`config.mk`:
```
export PLATFORM = asap7
export DESIGN_NAME = async_fifo_burst_reader_flat
export DESIGN_NICKNAME = d
export VERILOG_FILES = /design/src/rtl/async_fifo_pkg.sv /design/src/rtl/async_fifo_burst_reader_if.sv /design/src/rtl/stream_skid_buffer.sv /design/src/rtl/async_fifo_burst_reader.sv /design/src/flat_wrapper.sv
export SDC_FILE = /design/constraint.sdc
export NUM_CORES = 1
export LEC_CHECK = 0
export BUFFER_PORTS_ARGS = -buffer_cell BUFx2_ASAP7_75t_R
export CAP_MARGIN = 0
export CELL_PAD_IN_SITES_DETAIL_PLACEMENT = 1
export CELL_PAD_IN_SITES_GLOBAL_PLACEMENT = 2
export CORE_MARGIN = 2
export CORE_UTILIZATION = 40
export CORNER = TC
export CTS_CLUSTER_DIAMETER = 5
export DETAILED_ROUTE_END_ITERATION = 12
export PLACE_DENSITY = 0.93
export SLEW_MARGIN = 5
export SYNTH_ARGS = -nofsm -noshare
export SYNTH_HDL_FRONTEND = slang
export SYNTH_SLANG_ARGS = --single-unit
```
`constraint.sdc`:
```
# times in ps, capacitances in fF
create_clock -name clock -period 750 [get_ports clock]
set_clock_uncertainty 20 [all_clocks]
set_input_delay 150 -clock clock [delete_from_list [all_inputs] [get_ports clock]]
set_output_delay 150 -clock clock [all_outputs]
set_load 1 [all_outputs]
```
`src/rtl/async_fifo_pkg.sv`:
```
// Shared types and constants for the asynchronous FIFO read-side drain engine.
package async_fifo_pkg;

  // Default widths, matching the FIFO this engine drains.
  localparam int FIFO_DSIZE = 32;
  localparam int FIFO_LSIZE = 8;

  // Depth of the output buffer between the FIFO read port and the stream.
  localparam int BUF_DEPTH = 2;

  // Burst engine states.
  typedef enum logic [1:0] {
    IDLE  = 2'd0,
    RUN   = 2'd1,
    DRAIN = 2'd2
  } state_t;

  // One buffered word plus its end-of-burst tag, at the default data width.
  typedef struct packed {
    logic                  last;
    logic [FIFO_DSIZE-1:0] data;
  } buf_entry_t;

endpackage

```
`src/rtl/async_fifo_burst_reader_if.sv`:
```
// Bundle of command, FIFO read-port and output-stream signals of the burst reader.
interface async_fifo_burst_reader_if #(
  parameter int DSIZE = 32,
  parameter int LSIZE = 8
);
  logic             cmd_valid;
  logic             cmd_ready;
  logic [LSIZE-1:0] cmd_len;
  logic             fifo_rempty;
  logic [DSIZE-1:0] fifo_rdata;
  logic             fifo_rinc;
  logic             m_valid;
  logic             m_ready;
  logic [DSIZE-1:0] m_data;
  logic             m_last;
  logic             busy;

  // The burst engine side.
  modport master (
    input  cmd_valid, cmd_len, fifo_rempty, fifo_rdata, m_ready,
    output cmd_ready, fifo_rinc, m_valid, m_data, m_last, busy
  );

  // The surroundings: command source, FIFO and stream sink.
  modport slave (
    output cmd_valid, cmd_len, fifo_rempty, fifo_rdata, m_ready,
    input  cmd_ready, fifo_rinc, m_valid, m_data, m_last, busy
  );
endinterface

```
`src/rtl/stream_skid_buffer.sv`:
```
// Small valid/ready buffer (BUF_DEPTH entries) with push/pop and occupancy count.
// Push and pop may happen in the same cycle at any occupancy, so a full buffer
// can be refilled on the cycle its head is taken.
module stream_skid_buffer
  import async_fifo_pkg::*;
#(
  parameter int WIDTH = FIFO_DSIZE + 1
) (
  input  logic             i_clk,
  input  logic             i_rst,
  input  logic             i_push,
  input  logic [WIDTH-1:0] i_push_data,
  input  logic             i_pop,
  output logic             o_valid,
  output logic [WIDTH-1:0] o_data,
  output logic [1:0]       o_count
);

  logic [WIDTH-1:0] r_mem [BUF_DEPTH];
  logic             r_wr_ptr;
  logic             r_rd_ptr;
  logic [1:0]       r_count;
  logic             w_push_ok;
  logic             w_pop_ok;

  // A pop only takes effect on a non-empty buffer; a push is refused only when
  // full and nothing leaves in the same cycle.
  assign w_pop_ok  = i_pop && (r_count != 2'd0);
  assign w_push_ok = i_push && ((r_count != 2'(BUF_DEPTH)) || w_pop_ok);

  // Storage: written at the write pointer, cleared on reset so the head reads 0.
  always_ff @(posedge i_clk) begin
    if (i_rst) begin
      for (int i = 0; i < BUF_DEPTH; i++) begin
        r_mem[i] <= '0;
      end
    end else if (w_push_ok) begin
      r_mem[r_wr_ptr] <= i_push_data;
    end
  end

  // Pointers and occupancy.
  always_ff @(posedge i_clk) begin
    if (i_rst) begin
      r_wr_ptr <= 1'b0;
      r_rd_ptr <= 1'b0;
      r_count  <= 2'd0;
    end else begin
      if (w_push_ok) begin
        r_wr_ptr <= ~r_wr_ptr;
      end
      if (w_pop_ok) begin
        r_rd_ptr <= ~r_rd_ptr;
      end
      r_count <= r_count + {1'b0, w_push_ok} - {1'b0, w_pop_ok};
    end
  end

  assign o_valid = (r_count != 2'd0);
  assign o_data  = r_mem[r_rd_ptr];
  assign o_count = r_count;

endmodule

```
`src/rtl/async_fifo_burst_reader.sv`:
```
// Read-side drain engine: accepts a burst length, pops exactly that many words
// from the FIFO and streams them out with a last marker. The output buffer keeps
// fifo_rinc free of any combinational dependence on m_ready.
module async_fifo_burst_reader
  import async_fifo_pkg::*;
#(
  parameter int DSIZE = FIFO_DSIZE,
  parameter int LSIZE = FIFO_LSIZE
) (
  input  logic                       clock,
  input  logic                       reset,
  async_fifo_burst_reader_if.master  bus
);

  localparam int EW = DSIZE + 1;

  state_t           r_state;
  state_t           w_state_next;
  logic [LSIZE:0]   r_remaining;
  logic             w_cmd_fire;
  logic             w_pop_fifo;
  logic             w_out_fire;
  logic             w_last_fire;
  logic             w_tag_last;
  logic [EW-1:0]    w_push_entry;
  logic [EW-1:0]    w_head_entry;
  logic             w_buf_valid;
  logic [1:0]       w_buf_count;

  // Commands are only taken while idle; everything is held off during reset.
  assign w_cmd_fire = !reset && (r_state == IDLE) && bus.cmd_valid;

  // Pop depends on registered state and the FIFO empty flag only.
  assign w_pop_fifo = !reset && (r_state == RUN) && (r_remaining != '0) &&
                      !bus.fifo_rempty && (w_buf_count != 2'(BUF_DEPTH));

  // The word popped while one word remains is the final word of the burst.
  assign w_tag_last   = (r_remaining == (LSIZE+1)'(1));
  assign w_push_entry = {w_tag_last, bus.fifo_rdata};

  assign w_out_fire  = !reset && w_buf_valid && bus.m_ready;
  assign w_last_fire = w_out_fire && w_head_entry[DSIZE];

  stream_skid_buffer #(
    .WIDTH (EW)
  ) u_out_buf (
    .i_clk       (clock),
    .i_rst       (reset),
    .i_push      (w_pop_fifo),
    .i_push_data (w_push_entry),
    .i_pop       (w_out_fire),
    .o_valid     (w_buf_valid),
    .o_data      (w_head_entry),
    .o_count     (w_buf_count)
  );

  // State register.
  always_ff @(posedge clock) begin
    if (reset) begin
      r_state <= IDLE;
    end else begin
      r_state <= w_state_next;
    end
  end

  // Next-state: RUN until the final pop, DRAIN until the last word leaves.
  always_comb begin
    w_state_next = r_state;
    case (r_state)
      IDLE:    if (w_cmd_fire) w_state_next = RUN;
      RUN:     if (w_pop_fifo && w_tag_last) w_state_next = DRAIN;
      DRAIN:   if (w_last_fire) w_state_next = IDLE;
      default: w_state_next = IDLE;
    endcase
  end

  // Words still to pop; one bit wider than cmd_len so a full-length burst fits.
  always_ff @(posedge clock) begin
    if (reset) begin
      r_remaining <= '0;
    end else if (w_cmd_fire) begin
      r_remaining <= {1'b0, bus.cmd_len} + (LSIZE+1)'(1);
    end else if (w_pop_fifo) begin
      r_remaining <= r_remaining - (LSIZE+1)'(1);
    end
  end

  // Outputs, all forced low while reset is asserted.
  always_comb begin
    bus.cmd_ready = !reset && (r_state == IDLE);
    bus.busy      = !reset && (r_state != IDLE);
    bus.fifo_rinc = w_pop_fifo;
    bus.m_valid   = !reset && w_buf_valid;
    bus.m_data    = reset ? '0 : w_head_entry[DSIZE-1:0];
    bus.m_last    = !reset && w_buf_valid && w_head_entry[DSIZE];
  end

endmodule

```
`src/flat_wrapper.sv`:
```
// flat-port wrapper written by rule: the top's interface ports become plain ports
module async_fifo_burst_reader_flat import async_fifo_pkg::*;
#(
  parameter int DSIZE = FIFO_DSIZE,
  parameter int LSIZE = FIFO_LSIZE
)
  (clock, reset, bus_cmd_valid, bus_cmd_len, bus_fifo_rempty, bus_fifo_rdata, bus_m_ready, bus_cmd_ready, bus_fifo_rinc, bus_m_valid, bus_m_data, bus_m_last, bus_busy);
  async_fifo_burst_reader_if #(.DSIZE(DSIZE), .LSIZE(LSIZE)) bus_i ();
  input  logic clock;
  input  logic reset;
  input wire logic [$bits(bus_i.cmd_valid)-1:0] bus_cmd_valid;
  input wire logic [$bits(bus_i.cmd_len)-1:0] bus_cmd_len;
  input wire logic [$bits(bus_i.fifo_rempty)-1:0] bus_fifo_rempty;
  input wire logic [$bits(bus_i.fifo_rdata)-1:0] bus_fifo_rdata;
  input wire logic [$bits(bus_i.m_ready)-1:0] bus_m_ready;
  output wire logic [$bits(bus_i.cmd_ready)-1:0] bus_cmd_ready;
  output wire logic [$bits(bus_i.fifo_rinc)-1:0] bus_fifo_rinc;
  output wire logic [$bits(bus_i.m_valid)-1:0] bus_m_valid;
  output wire logic [$bits(bus_i.m_data)-1:0] bus_m_data;
  output wire logic [$bits(bus_i.m_last)-1:0] bus_m_last;
  output wire logic [$bits(bus_i.busy)-1:0] bus_busy;
  assign bus_i.cmd_valid = bus_cmd_valid;
  assign bus_i.cmd_len = bus_cmd_len;
  assign bus_i.fifo_rempty = bus_fifo_rempty;
  assign bus_i.fifo_rdata = bus_fifo_rdata;
  assign bus_i.m_ready = bus_m_ready;
  assign bus_cmd_ready = bus_i.cmd_ready;
  assign bus_fifo_rinc = bus_i.fifo_rinc;
  assign bus_m_valid = bus_i.m_valid;
  assign bus_m_data = bus_i.m_data;
  assign bus_m_last = bus_i.m_last;
  assign bus_busy = bus_i.busy;
  async_fifo_burst_reader #(.DSIZE(DSIZE), .LSIZE(LSIZE)) u_core (.clock(clock), .reset(reset), .bus(bus_i));
endmodule
```
Yosys cells after proc, flatten, opt, wreduce, memory -nomap -nowiden
Memories as Yosys holds them, arrays and structs flattened. A register that Yosys moved wholly into a read port is not among the register bits.
Index checks and enable logic that the tools add are counted.
- register bits: 15
- memory bits (writable): 66
- bits of input ports: 45
- output and inout port bits: 37
- word-level logic and storage cells: 60
- memories kept: 1
- add/sub/neg operators: 4
- eq/ne operators: 7
- muxes and demuxes: 17
- bitwise operators: 2
- reductions and logical operators: 24
- memory list (name ; words ; width ; read ports ; clocked after memory_dff ; wr ports ; RTL line ; RTL):
    u_core.u_out_buf.r_mem ; 2 ; 33 ; 1 ; 1 ; 2 ; stream_skid_buffer.sv:19 ; logic [WIDTH-1:0] r_mem [BUF_DEPTH];
- operator list (operator ; count):
    33-bit two-way mux ; 1
    33-bit OR reduction ; 1
    32-bit two-way mux ; 1
    9-bit two-way mux ; 2
    1-bit logical AND ; 14
    8-bit by 1-bit adder with 9-bit output (second input constant) ; 1
    9-bit by 1-bit == test with 1-bit output (second input constant) ; 1
    1-bit two-way mux ; 9
    9-bit nonzero test ; 1
    9-bit by 1-bit subtractor with 9-bit output (second input constant) ; 1
    2-bit two-way mux ; 3
    2-bit one-hot mux with 3 select lines ; 1
    2-bit nonzero test ; 3
    2-bit by 1-bit != test with 1-bit output (second input constant) ; 2
    2-bit != test (second input constant) ; 2
    3-bit AND reduction ; 1
    2-bit by 1-bit adder with 2-bit output ; 1
    2-bit by 1-bit == test with 1-bit output (second input constant) ; 1
    2-bit == test (second input constant) ; 1
    1-bit zero test ; 2
    2-bit zero test ; 1
    1-bit inverter ; 2
    2-bit by 1-bit subtractor with 2-bit output ; 1
    1-bit logical OR ; 1

Depth between registers and ports, before layout
Gate-level depths: netlist (run 1).
- word-level depth: 11
- depth in mapped cells: 9
- mapped depth without buffers: 6

By module
A second synthesis (run 1) with hierarchy kept.
- cell total of the unflattened synthesis: 531
- area, all modules: 66.193 um2
- modules (own cells, without submodules) (module ; instances ; cells each ; area each (um2)):
    stream_skid_buffer ; 1 ; 392 ; 49.951
    async_fifo_burst_reader ; 1 ; 139 ; 16.242

Worst setup path after synthesis (run 1)
Ideal clock, no wire load.
- kind: input to output
- from: input port reset
- to: output port bus_fifo_rinc
- arrival time: 271.6 ps
- required time: 580.0 ps
- setup slack: 308.4 ps
- cell stages on the path: 5
- buffers on the path: 2
- cell sequence: OR3x1 > BUFx3 > OR3x1 > BUFx3 > INVx2
- longest elaborated chain between the ends: 5
- ends and longest elaborated chain (what ; RTL line ; RTL):
    start, declared ; flat_wrapper.sv:10 ; input logic reset;
    1-bit zero test ; async_fifo_burst_reader.sv:34 ; assign w_pop_fifo = !reset && (r_state == RUN) && (r_remaining != '0) &&
    1-bit logical AND (3 in series) ; async_fifo_burst_reader.sv:34 ;
    1-bit logical AND ; async_fifo_burst_reader.sv:35 ; !bus.fifo_rempty && (w_buf_count != 2'(BUF_DEPTH));
    end, declared ; flat_wrapper.sv:17 ; output wire logic [$bits(bus_i.fifo_rinc)-1:0] bus_fifo_rinc;
No other way between the ends.

Worst setup path after layout (run 1)
- from: input port reset
- to: output port bus_m_data[17]
- longest elaborated chain between the ends: 1
- ends and longest elaborated chain (what ; RTL line ; RTL):
    32-bit two-way mux ; async_fifo_burst_reader.sv:94 ; bus.m_data = reset ? '0 : w_head_entry[DSIZE-1:0];
    end, declared ; flat_wrapper.sv:19 ; output wire logic [$bits(bus_i.m_data)-1:0] bus_m_data;
No other way between the ends.

==> results of run 1 <==
==> state kept, by name, summed over array words and instances (netlist names), named ones only <==
name / count
u_core.u_out_buf.r_mem: 66
u_core.u_out_buf.r_rd_ptr: 1
u_core.r_state: 2
u_core.u_out_buf.r_wr_ptr: 1
u_core.r_remaining: 9
u_core.u_out_buf.o_count: 2
==> placed cells by master, fill, tap and decap left out, drive strengths merged <==
cell     n
AO32     2
OA21    69
XOR2     3
AND4     5
AOI22    1
NOR2     4
BUF     99
AND3     7
OAI21   68
NAND2   41
DFFHQN  82
INV     50
AOI211   1
AO21     5
OR5      1
AND5     3
AND2     6
XNOR2    6
NAND3    2
OR3      8
OR4      6
AOI221   1
AOI21    8
OR2      1
OA211   38
==> per-layer routing <==
layer  share of wire  track usage  vias up
M1                 -            -     1685
M2              0.40        0.125     2340
M3              0.48        0.113      159
M4             0.077       0.0228       51
M5             0.042       0.0209        0
M6                 0            0        0
M7                 0            0        -
==> power groups by stage <==
| stage | Sequential, mW | Clock (mW) | Combinational [mW] |
|---|---|---|---|
| 2_1_floorplan | 0.155 | 0 | 0.0445 |
| 3_3_place_gp | 0.156 | 0 | 0.0551 |
| 3_5_place_dp | 0.156 | 0 | 0.0559 |
| 4_1_cts | 0.151 | 0.0965 | 0.0561 |
| 5_1_grt | 0.151 | 0.101 | 0.0588 |
| 6_report | 0.151 | 0.0950 | 0.0555 |
==> worst min-delay path: stages (launching register included) <==
cell	delay [ps]
DFFHQNx1	56
OAI21x1	10
OA21x2	16
==> final cells by class <==
cell class,count,share of cell area
tap,90,0.0385
inverter,48,0.0312
clock inverter,2,0.00214
clock buffer,14,0.0287
timing repair buffer,85,0.0937
multi-input combinational,286,0.455
sequential,82,0.351
==> worst max-delay path by stage <==
stage / from / to / slack (ps) / depth (start not counted)
CTS: reset / bus_m_data[17] / 200 / 4
global placement: reset / bus_m_data[9] / 202 / 4
global route: reset / bus_m_data[13] / 186 / 4
detailed placement: reset / bus_m_data[17] / 200 / 4
floorplan: reset / bus_fifo_rinc / 308 / 5
finish: reset / bus_m_data[17] / 201 / 4
==> cells by family after synthesis <==
family	synth area share
AND/OR/NAND/NOR	0.132
buffers and inverters	0.0969
AO/OA/AOI/OAI	0.354
flip-flops	0.393
XOR/XNOR	0.0237
==> stage by stage <==
stage,util,instances,hold slack (ps),area [sq um]
2_1_floorplan,-,456,45.3,60.8
3_3_place_gp,0.443,591,46.7,66.0
3_5_place_dp,0.443,591,47.5,66.0
4_1_cts,0.458,607,47.2,68.1
5_1_grt,0.458,607,49.0,68.1
6_report,0.458,607,46.5,68.1
==> impl_metrics.ini, run 1 <==
[power]
total_power_mw = 0.301
vdd_drop_max_mv = 1.16
intPower_mw = 0.223
p_clk_frac = 0.316
pwr-share-comb = 0.184
p_sw_frac = 0.260
power_density_mw_per_mm2 = 4420
power_frac_seq = 0.500
p_sw_mw = 0.0782
p_leak_nw = 67.2

[floorplan]
die_h_um = 16.3
start_util = 0.408
rows = 45
boundaryPins = 82
core_region_area_sq_um = 149
die_area_sq_um = 267
dieWidth_um = 16.3

[setup_path]
reg2reg_from = u_core.r_state[1]
criticalPathCategory = in2out
worstPathCellList = BUFx3, INVx1, OA211x2, BUFx2
reg2reg_slack_ps = 334
slowest_stage = OA211x2
r2r_cells = 6
rr_endpoint = u_core.u_out_buf.r_mem[0][19]
critPathTopFamily = buffers and inverters
start_kind = primary input
crit_buf_inv = 3
required_ps = 580
critical_path_arrival_ps = 379
cp-end-kind = output pin
slowest_delay_ps = 92
crit_path_max_fanout = 42

[sta]
max_freq_ghz = 1.82
finalWorstSetupSlack_ps = 201
finalCritPeriodShare = 0.732
finalMaxSlewViolations = 0
max_slew_margin = 0.183
finalSetupTns_ps = 0
setup_viol = 0
worstMarginPinSlew_ps = 261
rsz0062_at_grt = no
hold_viol_final = 0
fin_crit_ps = 549

[final_layout]
finalNetCount = 557
antennaDiodeCount = 0
area_growth_pct = 12.1
nFillCells = 968
seq_area_sq_um = 23.9
final_layout_size_suffix_gt1_frac = 0.441
multi_input_area_sq_um = 31.0

[clocking]
clk_pin_slew_ps = 23
cts_resized = 0
clock-sinks = 82
cts_buffers = 9
ctsHtreeMaxLevel = 3
cts_setup_buffers = 0
cts_tree = done
root_buffer = BUFx4
cts_hold_buf = 0
cts.path.max_buffers = 2
clk_latency_ps = 64

[synth]
synth_cells = 456
synth-seq-cells = 82
async_flop_share = 0
yosysMostFrequentCell = DFFHQNx1
dominantRegCellSynth = DFFHQNx1
synth_top_area_frac = 0.393
netlist-cell-type-count = 31
synth_common_cells = DFFHQNx1 (82), OA21x2 (69), OAI21x1 (68)
netlist_area_sq_um = 60.8
synth.area.top_cells = DFFHQNx1 (39%), OAI21x1 (13%), OA21x2 (12%)
synth_fp_nets = 501
yosysTopAreaCell = DFFHQNx1
synth_area_per_cell_sq_um = 0.133
synth_warnings = 1
seq_area_frac_synth = 0.393

[drt]
post_drt_wl_per_cell_um = 2.06
drt_first_pass_iters = 2
drt-initial-drc-count = 97
dr_total_vias = 4235
wirelength_um = 1250
m3_length_um = 598
m2_length_um = 503
route.antenna.remaining_nets = 0
wl_m4_um = 96
viasPerCell = 6.98
drcViolationCount = 0

[grt]
track_usage = 0.0579
grt_pass1_vias = 4148
grt_max_degree = 75
grt_overflow = 0
grt_first_pass_wirelength_um = 2020

[placement]
io_buffers = 81
dp_hpwl_um = 900
place_congestion = 0.528
dpl_worst_slack_ps = 200

[worst_hold_path]
min_from = u_core.u_out_buf.r_mem[1][29]
hp-class = reg2reg
worstHoldPathCells = 2
whs_endpoint = u_core.u_out_buf.r_mem[1][29]

[job]
drv_cap = 0

[outcome]
outcome = finished, final reports clean
(Power assumes the default switching activity.)
==> inputs of run 2 (changes only) <==
--- a/config.mk
+++ b/config.mk
@@ -10,11 +10,11 @@
 export CELL_PAD_IN_SITES_DETAIL_PLACEMENT = 1
 export CELL_PAD_IN_SITES_GLOBAL_PLACEMENT = 2
 export CORE_MARGIN = 2
-export CORE_UTILIZATION = 40
+export CORE_UTILIZATION = 37
 export CORNER = TC
 export CTS_CLUSTER_DIAMETER = 5
 export DETAILED_ROUTE_END_ITERATION = 12
-export PLACE_DENSITY = 0.93
+export PLACE_DENSITY = 0.88
 export SLEW_MARGIN = 5
 export SYNTH_ARGS = -nofsm -noshare
 export SYNTH_HDL_FRONTEND = slang
==> constraint.sdc (replaced) <==
# times in ps, capacitances in fF
create_clock -name clock -period 535 [get_ports clock]
set_clock_uncertainty 20 [all_clocks]
set_input_delay 107 -clock clock [delete_from_list [all_inputs] [get_ports clock]]
set_output_delay 107 -clock clock [all_outputs]
set_load 1 [all_outputs]
==> impl_metrics.ini, run 2 (synthesized netlist as in run 1, its figures left out) <==
[final_layout]
layout_common_cells = BUFx2 (82), DFFHQNx1 (81), OA21x2 (69), OAI21x1 (68), INVx1 (46)
final_common_cell = BUFx2
antennaDiodeCount = 0
reg.largest.list = u_core.u_out_buf.r_mem (66), u_core.r_remaining (9)
final_layout_size_suffix_gt1_frac = 0.444
area_growth_pct = 12.4
final_cells = 612
top_register = u_core.u_out_buf.r_mem
largest_reg_flops = 66
finalNetCount = 560
fin_area_sq_um = 68.3
nFillCells = 1001

[grt]
grt_max_degree = 68
grt_pass1_vias = 4169
grt_first_pass_wirelength_um = 2080
track_usage = 0.0563
grt_overflow = 0

[placement]
dpl_worst_slack_ps = 98.9
dp_hpwl_um = 926
place_congestion = 0.521
post-place-cells = 596
place_area_sq_um = 66.5
io_buffers = 81

[drt]
drt_first_pass_iters = 2
post_drt_wl_per_cell_um = 2.09
m3_length_um = 597
m2_length_um = 531
drt-initial-drc-count = 77
dr_total_vias = 4195
wl_m4_um = 95
viasPerCell = 6.85
wirelength_um = 1280
drcViolationCount = 0
route.antenna.remaining_nets = 0

[sta]
rsz0062_at_grt = no
finalSetupTns_ps = 0
finalCritPeriodShare = 0.830
setup_viol = 0
fin_crit_ps = 444
max_slew_margin = 0.394
hold_viol_final = 0
worstMarginPinSlew_ps = 194
finalWorstSetupSlack_ps = 90.7
finalMaxSlewViolations = 0
max_freq_ghz = 2.25

[clocking]
cts_resized = 0
cts_hold_buf = 0
cts_buffers = 9
clock-sinks = 82
cts.path.max_buffers = 2
clk_latency_ps = 64
cts_setup_buffers = 0
root_buffer = BUFx4
cts_tree = done
ctsHtreeMaxLevel = 3
clk_pin_slew_ps = 25

[power]
total_power_mw = 0.408
power_density_mw_per_mm2 = 5980
vdd_drop_max_mv = 1.13
p_leak_nw = 67.5

[setup_path]
crit_buf_inv = 3
critical_path_arrival_ps = 317
required_ps = 408
cp-end-kind = output pin
worstPathCellList = INVx2, OR3x1, OR3x1, INVx2, BUFx2
slowest_stage = DFFHQNx1
crit_path_max_fanout = 9
slowest_delay_ps = 69
start_kind = flop
criticalPathCategory = reg2out
critPathTopFamily = simple AND/OR/NAND/NOR gates

[job]
drv_cap = 0

[worst_hold_path]
hp-class = in2reg

[floorplan]
rows = 46
die_area_sq_um = 283
start_util = 0.384
die_h_um = 16.8
dieWidth_um = 16.8
boundaryPins = 82
core_region_area_sq_um = 158

[outcome]
outcome = finished, final reports clean
==> run 2: cell count changes in the layout (fill, tap and decap cells not counted) <==
cell / before / now
BUFx4f: 1 / 3
BUFx6f: 2 / 4
INVx3: 2 / 0
BUFx2: 81 / 82
BUFx24: 1 / 0
BUFx3: 3 / 4
==> run 2: layer usage <==
layer / track usage / share of wire
M2: 0.123 / 0.42
M3: 0.109 / 0.47
M4: 0.0215 / 0.074
M5: 0.0212 / 0.042
M6: 0 / 0
M7: 0 / 0
==> run 2: worst paths after layout <==
kind	depth (start not counted)	startpoint	slack, ps	end
setup / recovery	5	u_core.r_state[1]	91	bus_fifo_rinc
hold / removal	2	bus_fifo_rdata[9]	45	u_core.u_out_buf.r_mem[1][9]
setup reg to reg	6	u_core.r_remaining[7]	180	u_core.u_out_buf.r_mem[0][25]
hold reg to reg	2	u_core.u_out_buf.r_mem[1][31]	47	u_core.u_out_buf.r_mem[1][31]
==> run 2: power breakdown <==
group	switching (mW)	leakage, nW	internal [mW]	total, mW
clock network	0.0593	2.23	0.0596	0.119
registers	0.0114	18.2	0.199	0.211
logic	0.0362	47.0	0.0426	0.0789
==> run 2: layout make-up <==
class,count,area [sq um],share of cell area
tap,92,2.68,0.0393
sequential,82,23.9,0.350
clock buffer,16,1.82,0.0267
multi-input combinational,286,31.0,0.454
timing repair buffer,88,6.77,0.0990
inverter,48,2.13,0.0312
==> run 2: metrics by stage <==
| stage | hold slack [ps] | util |
|---|---|---|
| final | 45.1 | 0.432 |
| after global routing | 40.1 | 0.432 |
| after CTS | 42.8 | 0.432 |
| after detailed placement | 47.6 | 0.420 |
| after global placement | 46.8 | 0.420 |
| after floorplan | 45.3 | - |
==> inputs of run 3 (changes only) <==
--- a/config.mk
+++ b/config.mk
@@ -10,11 +10,11 @@
 export CELL_PAD_IN_SITES_DETAIL_PLACEMENT = 1
 export CELL_PAD_IN_SITES_GLOBAL_PLACEMENT = 2
 export CORE_MARGIN = 2
-export CORE_UTILIZATION = 37
+export CORE_UTILIZATION = 33
 export CORNER = TC
 export CTS_CLUSTER_DIAMETER = 5
 export DETAILED_ROUTE_END_ITERATION = 12
-export PLACE_DENSITY = 0.88
+export PLACE_DENSITY = 0.83
 export SLEW_MARGIN = 5
 export SYNTH_ARGS = -nofsm -noshare
 export SYNTH_HDL_FRONTEND = slang
==> constraint.sdc (replaced) <==
# times in ps, capacitances in fF
create_clock -name clock -period 380 [get_ports clock]
set_clock_uncertainty 20 [all_clocks]
set_input_delay 76 -clock clock [delete_from_list [all_inputs] [get_ports clock]]
set_output_delay 76 -clock clock [all_outputs]
set_load 1 [all_outputs]
==> impl_metrics.ini, run 3 (synthesized netlist as in run 1, its figures left out) <==
[outcome]
outcome = finished, final reports clean

[setup_path]
start_kind = flop
criticalPathCategory = reg2out
rr_endpoint = u_core.u_out_buf.r_mem[1][3]
cp-end-kind = output pin
required_ps = 284
r2r_cells = 6
reg2reg_from = u_core.r_remaining[4]
critical_path_arrival_ps = 270
crit_path_max_fanout = 8
reg2reg_slack_ps = 61

[placement]
dp_hpwl_um = 958
post-place-cells = 606
place_congestion = 0.544
io_buffers = 81

[power]
power_frac_seq = 0.534
intPower_mw = 0.404
p_sw_mw = 0.150
p_clk_frac = 0.262
vdd_drop_max_mv = 1.65
p_leak_nw = 68.5
p_sw_frac = 0.271
pwr-share-comb = 0.203
power_density_mw_per_mm2 = 8040

[sta]
max_slew_margin = 0.425
worstMarginPinSlew_ps = 184
finalCritPeriodShare = 0.964
finalSetupTns_ps = 0
max_freq_ghz = 2.73
fin_crit_ps = 366
setup_viol = 0
finalMaxSlewViolations = 0
rsz0062_at_grt = no
hold_viol_final = 0

[clocking]
clk_pin_slew_ps = 24
ctsHtreeMaxLevel = 3
cts_hold_buf = 0
clock-sinks = 82
root_buffer = BUFx4
cts_tree = done
clk_latency_ps = 63
cts.path.max_buffers = 2
cts_setup_buffers = 0
cts_buffers = 9
cts_resized = 0

[drt]
drt_first_pass_iters = 2
wirelength_um = 1290
drt-initial-drc-count = 61
dr_total_vias = 4179
drcViolationCount = 0
viasPerCell = 6.68
post_drt_wl_per_cell_um = 2.06
route.antenna.remaining_nets = 0

[final_layout]
top_register = u_core.u_out_buf.r_mem
final_layout_size_suffix_gt1_frac = 0.453
final_common_cell = BUFx2
final_cells = 626
reg.largest.list = u_core.u_out_buf.r_mem (66), u_core.r_remaining (9)
layout_common_cells = BUFx2 (86), DFFHQNx1 (81), OA21x2 (69), OAI21x1 (68), INVx1 (46)
largest_reg_flops = 66
area_growth_pct = 13.3
antennaDiodeCount = 0
finalNetCount = 568

[floorplan]
core_region_area_sq_um = 179
dieWidth_um = 17.6
rows = 49
start_util = 0.340
boundaryPins = 82
die_area_sq_um = 309
die_h_um = 17.6

[grt]
track_usage = 0.0509
grt_max_degree = 68
grt_first_pass_wirelength_um = 2050
grt_overflow = 0
grt_pass1_vias = 4153

[worst_hold_path]
min_from = bus_fifo_rdata[20]
whs_endpoint = u_core.u_out_buf.r_mem[0][20]
worstHoldPathCells = 2
hp-class = in2reg

[job]
drv_cap = 0
run 3: worst max-delay path by stage:
stage,start,end,cells after the start
floorplan,reset,u_core.u_out_buf.r_mem[0][16],8
global placement,reset,bus_m_data[20],5
detailed placement,reset,bus_m_data[6],5
CTS,flop,bus_m_data[19],4
global route,u_core.r_remaining[4],bus_fifo_rinc,5
finish,u_core.u_out_buf.o_count[1],bus_fifo_rinc,5
run 3: area by class of cell:
cell class	count	area (sq um)
Timing Repair Buffer	96	7.52
Inverter	48	2.13
Clock buffer	16	1.47
Multi-Input combinational cell	286	31.0
Fill cell	1067	110
Tap cell	98	2.86
Sequential cell	82	23.9
run 3: power groups by stage:
stage               clock, mW  sequential, mW  combinational, mW
detailed placement          0           0.308              0.112
global placement            0           0.307              0.111
floorplan                   0           0.305             0.0879
finish                  0.145           0.296              0.113
CTS                     0.149           0.296              0.113
global route            0.156           0.297              0.120
run 3: stage by stage:
step                setup WS, ps  power (mW)   util  hold slack (ps)  area (sq um)
floorplan                   82.7       0.393      -             45.3          60.8
global placement            59.6       0.418  0.376             46.9          67.1
detailed placement          56.2       0.420  0.376             47.4          67.1
CTS                         2.84       0.558  0.384             11.2          68.5
global route              0.0334       0.573  0.386             8.76          68.9
finish                      13.7       0.554  0.386             14.6          68.9
run 3: worst max-delay path, stage by stage, from the launching register on:
cell	delay [ps]
DFFHQNx1	70
INVx1	13
AO21x1	41
OR3x1	42
INVx2	17
BUFx2	22
run 3: per-layer routing:
metal	vias to the layer above	track usage	routed length, um
M7	-	0	0
M6	0	0	0
M5	0	0.0207	58
M4	48	0.0215	112
M3	147	0.0947	578
M2	2277	0.113	539
M1	1707	-	-
